===== src/rtl/memory_island_pkg.sv =====
`default_nettype none
// ============================================================================
// memory_island_pkg : shared response-tag type and index-width helper
// Rev 1.0
// ============================================================================
package memory_island_pkg;

    // Tag idx field is sized for the largest supported requester count.
    localparam int unsigned MaxIdxWidth = 8;

    function automatic int unsigned calc_idx_width(input int unsigned n);
        return (n <= 1) ? 1 : $clog2(n);
    endfunction

    typedef struct packed {
        logic                   valid;
        logic                   is_wide;
        logic [MaxIdxWidth-1:0] idx;
    } rsp_tag_t;

endpackage
`default_nettype wire


===== src/rtl/memory_island_rsp_tracker.sv =====
`default_nettype none
// ============================================================================
// memory_island_rsp_tracker : fixed-depth delay line for bank response tags
// Rev 1.0
// ============================================================================
module memory_island_rsp_tracker
    import memory_island_pkg::*;
#(
    parameter int unsigned Depth = 1
) (
    input  logic     clk_i,
    input  logic     rst_ni,
    input  rsp_tag_t tag_i,
    output rsp_tag_t tag_o
);

    rsp_tag_t [Depth-1:0] stage_q;

    always_ff @(posedge clk_i or negedge rst_ni) begin
        if (!rst_ni) begin
            stage_q <= '0;
        end else begin
            stage_q[0] <= tag_i;
            for (int unsigned i = 1; i < Depth; i++) begin
                stage_q[i] <= stage_q[i-1];
            end
        end
    end

    assign tag_o = stage_q[Depth-1];

endmodule
`default_nettype wire


===== src/rtl/memory_island_bank_arbiter.sv =====
`default_nettype none
// ============================================================================
// memory_island_bank_arbiter : shares one SRAM bank between round-robin narrow
// ports and a wide slice with starvation-based priority. Rev 1.0
// ============================================================================
module memory_island_bank_arbiter
    import memory_island_pkg::*;
#(
    parameter  int unsigned NumNarrowReq     = 4,
    parameter  int unsigned DataWidth        = 32,
    parameter  int unsigned BankAddrWidth    = 10,
    parameter  int unsigned BankLatency      = 1,
    parameter  int unsigned WidePriorityWait = 1,
    localparam int unsigned StrbWidth        = DataWidth / 8,
    localparam int unsigned IdxWidth         = calc_idx_width(NumNarrowReq)
) (
    input  logic                                        clk_i,
    input  logic                                        rst_ni,
    input  logic [NumNarrowReq-1:0]                     narrow_req_i,
    output logic [NumNarrowReq-1:0]                     narrow_gnt_o,
    input  logic [NumNarrowReq-1:0][BankAddrWidth-1:0]  narrow_addr_i,
    input  logic [NumNarrowReq-1:0]                     narrow_we_i,
    input  logic [NumNarrowReq-1:0][DataWidth-1:0]      narrow_wdata_i,
    input  logic [NumNarrowReq-1:0][StrbWidth-1:0]      narrow_strb_i,
    output logic [NumNarrowReq-1:0]                     narrow_rvalid_o,
    output logic [DataWidth-1:0]                        narrow_rdata_o,
    input  logic                                        wide_req_i,
    output logic                                        wide_gnt_o,
    input  logic [BankAddrWidth-1:0]                    wide_addr_i,
    input  logic                                        wide_we_i,
    input  logic [DataWidth-1:0]                        wide_wdata_i,
    input  logic [StrbWidth-1:0]                        wide_strb_i,
    output logic                                        wide_rvalid_o,
    output logic [DataWidth-1:0]                        wide_rdata_o,
    output logic                                        bank_req_o,
    output logic                                        bank_we_o,
    output logic [BankAddrWidth-1:0]                    bank_addr_o,
    output logic [DataWidth-1:0]                        bank_wdata_o,
    output logic [StrbWidth-1:0]                        bank_strb_o,
    input  logic [DataWidth-1:0]                        bank_rdata_i
);

    localparam int unsigned CntWidth =
        (WidePriorityWait <= 1) ? 1 : $clog2(WidePriorityWait + 1);
    localparam logic [CntWidth-1:0] CntMax = CntWidth'(WidePriorityWait);

    logic [IdxWidth-1:0] rr_q, rr_d;
    logic [CntWidth-1:0] wait_q, wait_d;

    logic                narrow_any;
    logic                narrow_found;
    logic [IdxWidth-1:0] sel_idx;
    logic [IdxWidth-1:0] rr_next;
    int unsigned         cand;
    logic                wide_prio;
    logic                wide_gnt;
    logic                narrow_win;
    rsp_tag_t            tag_in, tag_out;

    // First requester at or above rr_q, wrapping past the top index.
    always_comb begin
        narrow_any   = |narrow_req_i;
        narrow_found = 1'b0;
        sel_idx      = '0;
        cand         = 0;
        for (int unsigned i = 0; i < NumNarrowReq; i++) begin
            cand = (32'(rr_q) + i) % NumNarrowReq;
            if (!narrow_found && narrow_req_i[cand[IdxWidth-1:0]]) begin
                narrow_found = 1'b1;
                sel_idx      = cand[IdxWidth-1:0];
            end
        end
    end

    assign rr_next    = (32'(sel_idx) == NumNarrowReq - 1) ? '0 : sel_idx + IdxWidth'(1);
    assign wide_prio  = wide_req_i && (WidePriorityWait != 0) && (wait_q == CntMax);
    assign wide_gnt   = wide_req_i && (wide_prio || !narrow_any);
    assign narrow_win = narrow_any && !wide_gnt;

    assign wide_gnt_o   = wide_gnt;
    assign narrow_gnt_o = narrow_win ? (NumNarrowReq'(1) << sel_idx) : '0;
    assign bank_req_o   = wide_gnt || narrow_win;

    always_comb begin
        bank_we_o    = 1'b0;
        bank_addr_o  = '0;
        bank_wdata_o = '0;
        bank_strb_o  = '0;
        if (wide_gnt) begin
            bank_we_o    = wide_we_i;
            bank_addr_o  = wide_addr_i;
            bank_wdata_o = wide_wdata_i;
            bank_strb_o  = wide_strb_i;
        end else if (narrow_win) begin
            bank_we_o    = narrow_we_i[sel_idx];
            bank_addr_o  = narrow_addr_i[sel_idx];
            bank_wdata_o = narrow_wdata_i[sel_idx];
            bank_strb_o  = narrow_strb_i[sel_idx];
        end
    end

    always_comb begin
        rr_d   = narrow_win ? rr_next : rr_q;
        wait_d = wait_q;
        if ((WidePriorityWait == 0) || !wide_req_i || wide_gnt) begin
            wait_d = '0;
        end else if (wait_q != CntMax) begin
            wait_d = wait_q + CntWidth'(1);
        end
    end

    always_ff @(posedge clk_i or negedge rst_ni) begin
        if (!rst_ni) begin
            rr_q   <= '0;
            wait_q <= '0;
        end else begin
            rr_q   <= rr_d;
            wait_q <= wait_d;
        end
    end

    always_comb begin
        tag_in         = '0;
        tag_in.valid   = bank_req_o;
        tag_in.is_wide = wide_gnt;
        tag_in.idx     = MaxIdxWidth'(sel_idx);
    end

    memory_island_rsp_tracker #(
        .Depth (BankLatency)
    ) u_rsp_tracker (
        .clk_i  (clk_i),
        .rst_ni (rst_ni),
        .tag_i  (tag_in),
        .tag_o  (tag_out)
    );

    assign wide_rvalid_o   = tag_out.valid && tag_out.is_wide;
    assign narrow_rvalid_o = (tag_out.valid && !tag_out.is_wide) ?
                             (NumNarrowReq'(1) << tag_out.idx) : '0;

    // Bank read data is fanned out unregistered; rvalid tells who owns it.
    assign narrow_rdata_o = bank_rdata_i;
    assign wide_rdata_o   = bank_rdata_i;

endmodule
`default_nettype wire


===== config.mk =====
export PLATFORM = asap7
export DESIGN_NAME = memory_island_bank_arbiter
export DESIGN_NICKNAME = d
export VERILOG_FILES = /design/src/rtl/memory_island_pkg.sv /design/src/rtl/memory_island_rsp_tracker.sv /design/src/rtl/memory_island_bank_arbiter.sv
export SDC_FILE = /design/constraint.sdc
export NUM_CORES = 1
export LEC_CHECK = 0
export BUFFER_PORTS_ARGS = -buffer_cell BUFx2_ASAP7_75t_R
export CORE_AREA = 1.5 1.5 13.8 14
export CORNER = BC
export CTS_BUF_LIST = BUFx8_ASAP7_75t_R
export DETAILED_ROUTE_END_ITERATION = 6
export DIE_AREA = 0 0 15.3 15.5
export PLACE_DENSITY_LB_ADDON = 0.3
export SYNTH_ARGS = -nofsm -noshare
export SYNTH_HDL_FRONTEND = slang
export SYNTH_SLANG_ARGS = --single-unit

===== constraint.sdc =====
# times in ps, capacitances in fF
create_clock -name clk_i -period 210 [get_ports clk_i]
set_input_delay 42 -clock clk_i [delete_from_list [all_inputs] [get_ports clk_i]]
set_output_delay 42 -clock clk_i [all_outputs]
set_load 10 [all_outputs]

# --- Word-level counts from Yosys, hierarchy flattened ---
# Index checks and enable logic that the tools add are counted.
word_totals:
  reg_bits: 7
  word_cells: 73
op_classes:
  n_addsub: 5
  order_cmp: 5
  eq_ne: 1
  shifts: 2
  mux: 36
  reduce_logical: 19
op_table:
  columns: ["op", "count"]
  rows:
  - ["two-way mux 32 bit", 3]
  - ["binary-select mux 32 bit (select 2 bit)", 1]
  - ["two-way mux 10 bit", 3]
  - ["binary-select mux 10 bit (select 2 bit)", 1]
  - ["two-way mux 4 bit", 5]
  - ["less-than comparator 2 x 3 -> 1 bit, second input constant", 5]
  - ["two-way mux 1 bit", 12]
  - ["binary-select mux 1 bit (select 2 bit)", 5]
  - ["two-way mux 2 bit", 5]
  - ["binary-select mux 4 bit (select 2 bit)", 1]
  - ["logical AND 1 bit", 8]
  - ["<< shifter 1 x 2 -> 4 bit, first input constant", 2]
  - ["logical NOT 1 bit", 7]
  - ["adder 2 x 1 -> 2 bit, second input constant", 2]
  - ["adder 2 bit, second input constant", 2]
  - ["OR reduction 4 bit", 1]
  - ["logical OR 1 bit", 3]
  - ["equality test 2 bit, second input constant", 1]
  - ["adder 1 bit, second input constant", 1]

# --- Logic depth before layout (Yosys ltp) ---
logic_depth:
  ltp_word: 16
  depth_mapped: 8
  ltp_nobuf: 5

# --- Modules after synthesis ---
# Synthesis repeated with hierarchy kept, for this count alone.
unflattened:
  cells_unflattened: 490
  hier_area_um2: 54.092
by_module_without_submodules:
  columns: ["mod", "n_inst", "cells_each", "area_each_um2", "seq_area_each_um2"]
  rows:
  - ["memory_island_bank_arbiter", 1, 469, 49.528, 1.137]
  - ["memory_island_rsp_tracker", 1, 21, 4.564, 3.791]

# --- Least setup slack after synthesis ---
# OpenSTA, ideal clock, no wires.
synth_timing:
  path_type: "reg2out"
  start: "register rr_q[0]"
  end: "output port bank_addr_o[0]"
  arrival_ps: 219.4
  required_ps: 168.0
  setup_slack_ps: -51.4
  path_stages_with_launch: 8
  n_path_buf: 2
  path_cell_list: "DFFASRHQNx1 NAND2x1 AOI21x1 BUFx4f BUFx4f OA31x2 OA21x2 AO221x1"
synth_between:
  elab_chain_len: 16
  word_cells_on_any_way: 28
synth_lines:
  columns: ["element", "line", "source"]
  rows:
  - ["start, declared", "memory_island_bank_arbiter.sv:47", "logic [IdxWidth-1:0] rr_q, rr_d;"]
  - ["start signal, assigned", "memory_island_bank_arbiter.sv:117", "rr_q <= rr_d;"]
  - ["branches (longest 11 deep; another with adder 2 x 1 -> 2 bit)", null, null]
  - ["two-way mux 2 bit (*)", "memory_island_bank_arbiter.sv:68", "if (!narrow_found && narrow_req_i[cand[IdxWidth-1:0]]) begin"]
  - ["binary-select mux 10 bit (select 2 bit) (*)", "memory_island_bank_arbiter.sv:96", "bank_addr_o = narrow_addr_i[sel_idx];"]
  - ["two-way mux 10 bit (implied by the code) (*)", "memory_island_bank_arbiter.sv:96", null]
  - ["two-way mux 10 bit (*)", "memory_island_bank_arbiter.sv:94", "end else if (narrow_win) begin"]
  - ["two-way mux 10 bit (*)", "memory_island_bank_arbiter.sv:89", "if (wide_gnt) begin"]
  - ["end, declared", "memory_island_bank_arbiter.sv:37", "output logic [BankAddrWidth-1:0] bank_addr_o,"]
# Mark *: on every way between the ends. The select of a mux whose other input is x is not followed.

# --- Final worst setup path ---
layout_timing:
  start: "register rr_q[1]"
  end: "output port bank_wdata_o[5]"
layout_between:
  elab_chain_len: 16
  word_cells_on_any_way: 28
layout_lines:
  columns: ["element", "line", "source"]
  rows:
  - ["branches (longest 11 deep; another with adder 2 x 1 -> 2 bit)", null, null]
  - ["two-way mux 2 bit (*)", "memory_island_bank_arbiter.sv:68", null]
  - ["binary-select mux 32 bit (select 2 bit) (*)", "memory_island_bank_arbiter.sv:97", "bank_wdata_o = narrow_wdata_i[sel_idx];"]
  - ["two-way mux 32 bit (implied by the code) (*)", "memory_island_bank_arbiter.sv:97", null]
  - ["two-way mux 32 bit (*)", "memory_island_bank_arbiter.sv:94", null]
  - ["two-way mux 32 bit (*)", "memory_island_bank_arbiter.sv:89", null]
  - ["end, declared", "memory_island_bank_arbiter.sv:38", "output logic [DataWidth-1:0] bank_wdata_o,"]
# Marked as above.

==> flow_metrics.env <==
export IMPL_wl_m3_um=928
export IMPL_period_minus_slack_ps=294
export IMPL_cpMaxStageDelayCell="DFFASRHQNx1"
export IMPL_clk_pin_slew_ps=8
export IMPL_drt_total_wl_mm=2.26
export IMPL_cts_buffers=3
export IMPL_drt_m2_wl_um=682
export IMPL_yosys_area_top_type_share_pct=19.4
export IMPL_setup_viol=53
export IMPL_ys_warn_count=1
export IMPL_gr_total_overflow=0
export IMPL_cp_required_ps=168
export IMPL_ant_nets=0
export IMPL_top_level_ports=396
export IMPL_clk_latency_ps=31
export IMPL_fin_crit_sh_pct=140
export IMPL_final_common_cell="BUFx2"
export IMPL_dr_wl_m4_um=436
export IMPL_cts_sinks=7
export IMPL_gr_usage_all_layers_pct=10.5
export IMPL_cts_root_buf="BUFx8"
export IMPL_place_hpwl_mm=1.79
export IMPL_diodes=0
export IMPL_cts_tree="done"
export IMPL_outcome="finished, violations left"
export IMPL_reg2reg_slack_ps=-8
export IMPL_worst_hold_path_type="in2async"
export IMPL_ys_ff_latch=7
export IMPL_synth_distinct_cells=23
export IMPL_slew_headroom_pct=81.9
export IMPL_std_cell_rows=45
export IMPL_post_drt_via_cell_ratio=7.83
export IMPL_avgSynthCellArea_um2=0.112
export IMPL_hold_viol=0
export IMPL_route_detailed_drc=0
export IMPL_gp_congestion=0.605
export IMPL_worst_path_buf_inv=3
export IMPL_die_y_um=15.5
export IMPL_drive_above_1_share_pct=74.1
export IMPL_crit_family="compound AO/OA/AOI/OAI gates"
export IMPL_io_buffers=299
export IMPL_irDropWorstVdd_v=0.00649
export IMPL_r2r_end="rr_q[1]"
export IMPL_r2r_start="rr_q[1]"
export IMPL_drt_iter0_drc=255
export IMPL_synth_cells=472
export IMPL_powerDensity_mw_per_mm2=34000
export IMPL_cp_common_cell="BUFx6f"
export IMPL_tns_ps=-4028
export IMPL_worst_slew_pin_slew_ps=57.8
export IMPL_htreeDepth=1
export IMPL_violations="negative setup slack"
export IMPL_rsz0062_at_grt="true"
export IMPL_p_leak_nw=52.4
export IMPL_cp_cell_sequence="BUFx6f -> OR2x2 -> AO21x2 -> BUFx6f -> AND4x1 -> OA21x2 -> AO221x2 -> BUFx6f"
export IMPL_cp_slowest_stage_delay_ps=42
export IMPL_final_util_pct=54.5
export IMPL_fillerInstances=732
export IMPL_dieWidth_um=15.3
export IMPL_grt_pass1_wl_mm=3.19
export IMPL_drtPass1Iterations=4
export IMPL_skew_ps=0.719
export IMPL_reg2reg_depth=9
export IMPL_wl_per_cell_um=2.82
export IMPL_syn2layout_area_growth_pct=53.6
export IMPL_max_cap_violations=0
export IMPL_dieArea_um2=237
export IMPL_crit_fanout=29
export IMPL_syn_area_um2=52.9
export IMPL_end_kind="output pin"
export IMPL_via_count=6264
export IMPL_whs_ps=8.83
export IMPL_nets=985
export IMPL_cp_start_kind="flip-flop"
export IMPL_cts_buffer_depth=2
export IMPL_coreArea_um2=149
export IMPL_crit_type="reg2out"
export IMPL_synth_top_area_cell="OA31x2"
export IMPL_grt_max_degree=35
export IMPL_drv_slew=0
export IMPL_max_freq_mhz=3400
export IMPL_finalPower_mw=2.76
export IMPL_yosysSeqAreaShare_pct=5.02
export IMPL_cp_arrival_ps=252
export IMPL_start_util_pct=35.5
export IMPL_yosys_top_cells_area="OA31x2 (19%), AND4x1 (19%), BUFx2 (16%), AO221x1 (13%), OA21x2 (9.8%)"
export IMPL_worst_slack_ps=-84.4
export IMPL_grt_pass1_vias=5839
export IMPL_final_cell_mix="BUFx2 (244), AND4x1 (97), BUFx6f (79), OA21x2 (51)"
==> power breakdown <==
part           switching [mW]  leakage, nW  total [mW]  internal [mW]
Sequential             0.0109        0.824      0.0742         0.0633
Combinational            1.36         51.1        2.60           1.24
Clock                  0.0207        0.473      0.0861         0.0653
Total                    1.39         52.4        2.76           1.37
==> sequential cells by signal, summed over array words and instances (netlist names) <==
| name | flops |
|---|---|
| u_rsp_tracker.tag_o | 4 |
| wait_q | 1 |
| rr_q | 2 |
==> synth_stat cells, drive strengths merged <==
master,instances
BUF,132
AND4,97
OA21,51
AO21,49
AO221,48
OA31,47
INV,12
DFFASRHQN,7
AND2,5
AND3,4
NAND2,4
AOI21,3
NOR2,3
OR3,3
OR2,2
OR4,2
OAI21,1
TIEHI,1
XNOR2,1
==> worst register-to-register path: cells and delay by family, from the launching register on <==
family / cells / stage delay [ps]
xor gates and xnor gates: 1 / 20
and+or+nand+nor: 2 / 52
DFF: 1 / 42
buffers and inverters: 4 / 63
AOI/OAI and AO/OA: 2 / 29
==> layout make-up <==
cell class	instances	area [µm²]	share of cell area, %
timing repair buffer	360	34.1	41.9
multi-input combinational	320	40.5	49.8
clock buffer	3	0.525	0.646
tie	7	0.306	0.377
inverter	12	0.569	0.700
clock inverter	1	0.0437	0.0538
tap	90	2.62	3.23
sequential	7	2.65	3.27
==> cell families after synthesis <==
group	share of synthesized area, %
xor gates and xnor gates	0.303
AOI/OAI and AO/OA	51.5
and+or+nand+nor	22.7
buffers and inverters	20.4
DFF	5.02
other	0.0827
==> layer usage <==
metal	track usage, %	vias up	share of wire (%)
M2	19.2	3097	30
M6	0.707	2	0.62
M1	-	2286	-
M4	7.76	226	19
M7	0	-	0
M5	5.12	24	8.6
M3	19.3	629	41
==> per-stage QoR <==
stage | setup WS (ps) | cells | cell area, µm²
finish | -84.4 | 800 | 81.2
global route | -86.0 | 800 | 81.2
CTS | -81.3 | 794 | 79.8
global placement | -58.3 | 780 | 73.7
detailed placement | -60.0 | 780 | 73.7
floorplan | -34.7 | 478 | 55.4
==> how the worst max path moves through the flow <==
stage                          startpoint                to  slack (ps)  cells after the start
final                             rr_q[1]   bank_wdata_o[5]         -84                      8
after global routing              rr_q[1]    bank_strb_o[1]         -86                      8
after CTS                         rr_q[1]  bank_wdata_o[28]         -81                      8
after detailed placement  narrow_req_i[3]   bank_wdata_o[1]         -60                      8
after global placement    narrow_req_i[3]   bank_wdata_o[4]         -58                      8
after floorplan                   rr_q[1]  bank_wdata_o[10]         -35                      8
==> what timing repair did <==
| action | 4_1_cts | 5_1_grt |
|---|---|---|
| hold buffers | 0 | 0 |
| setup buffers | 9 | 4 |
| pin swaps | 3 | 20 |
| gates resized for setup | 171 | 26 |
| cloned | 1 | 3 |
| endpoints found under the setup margin | 53 | 53 |
Note: power is estimated with default switching activity, not from simulation.
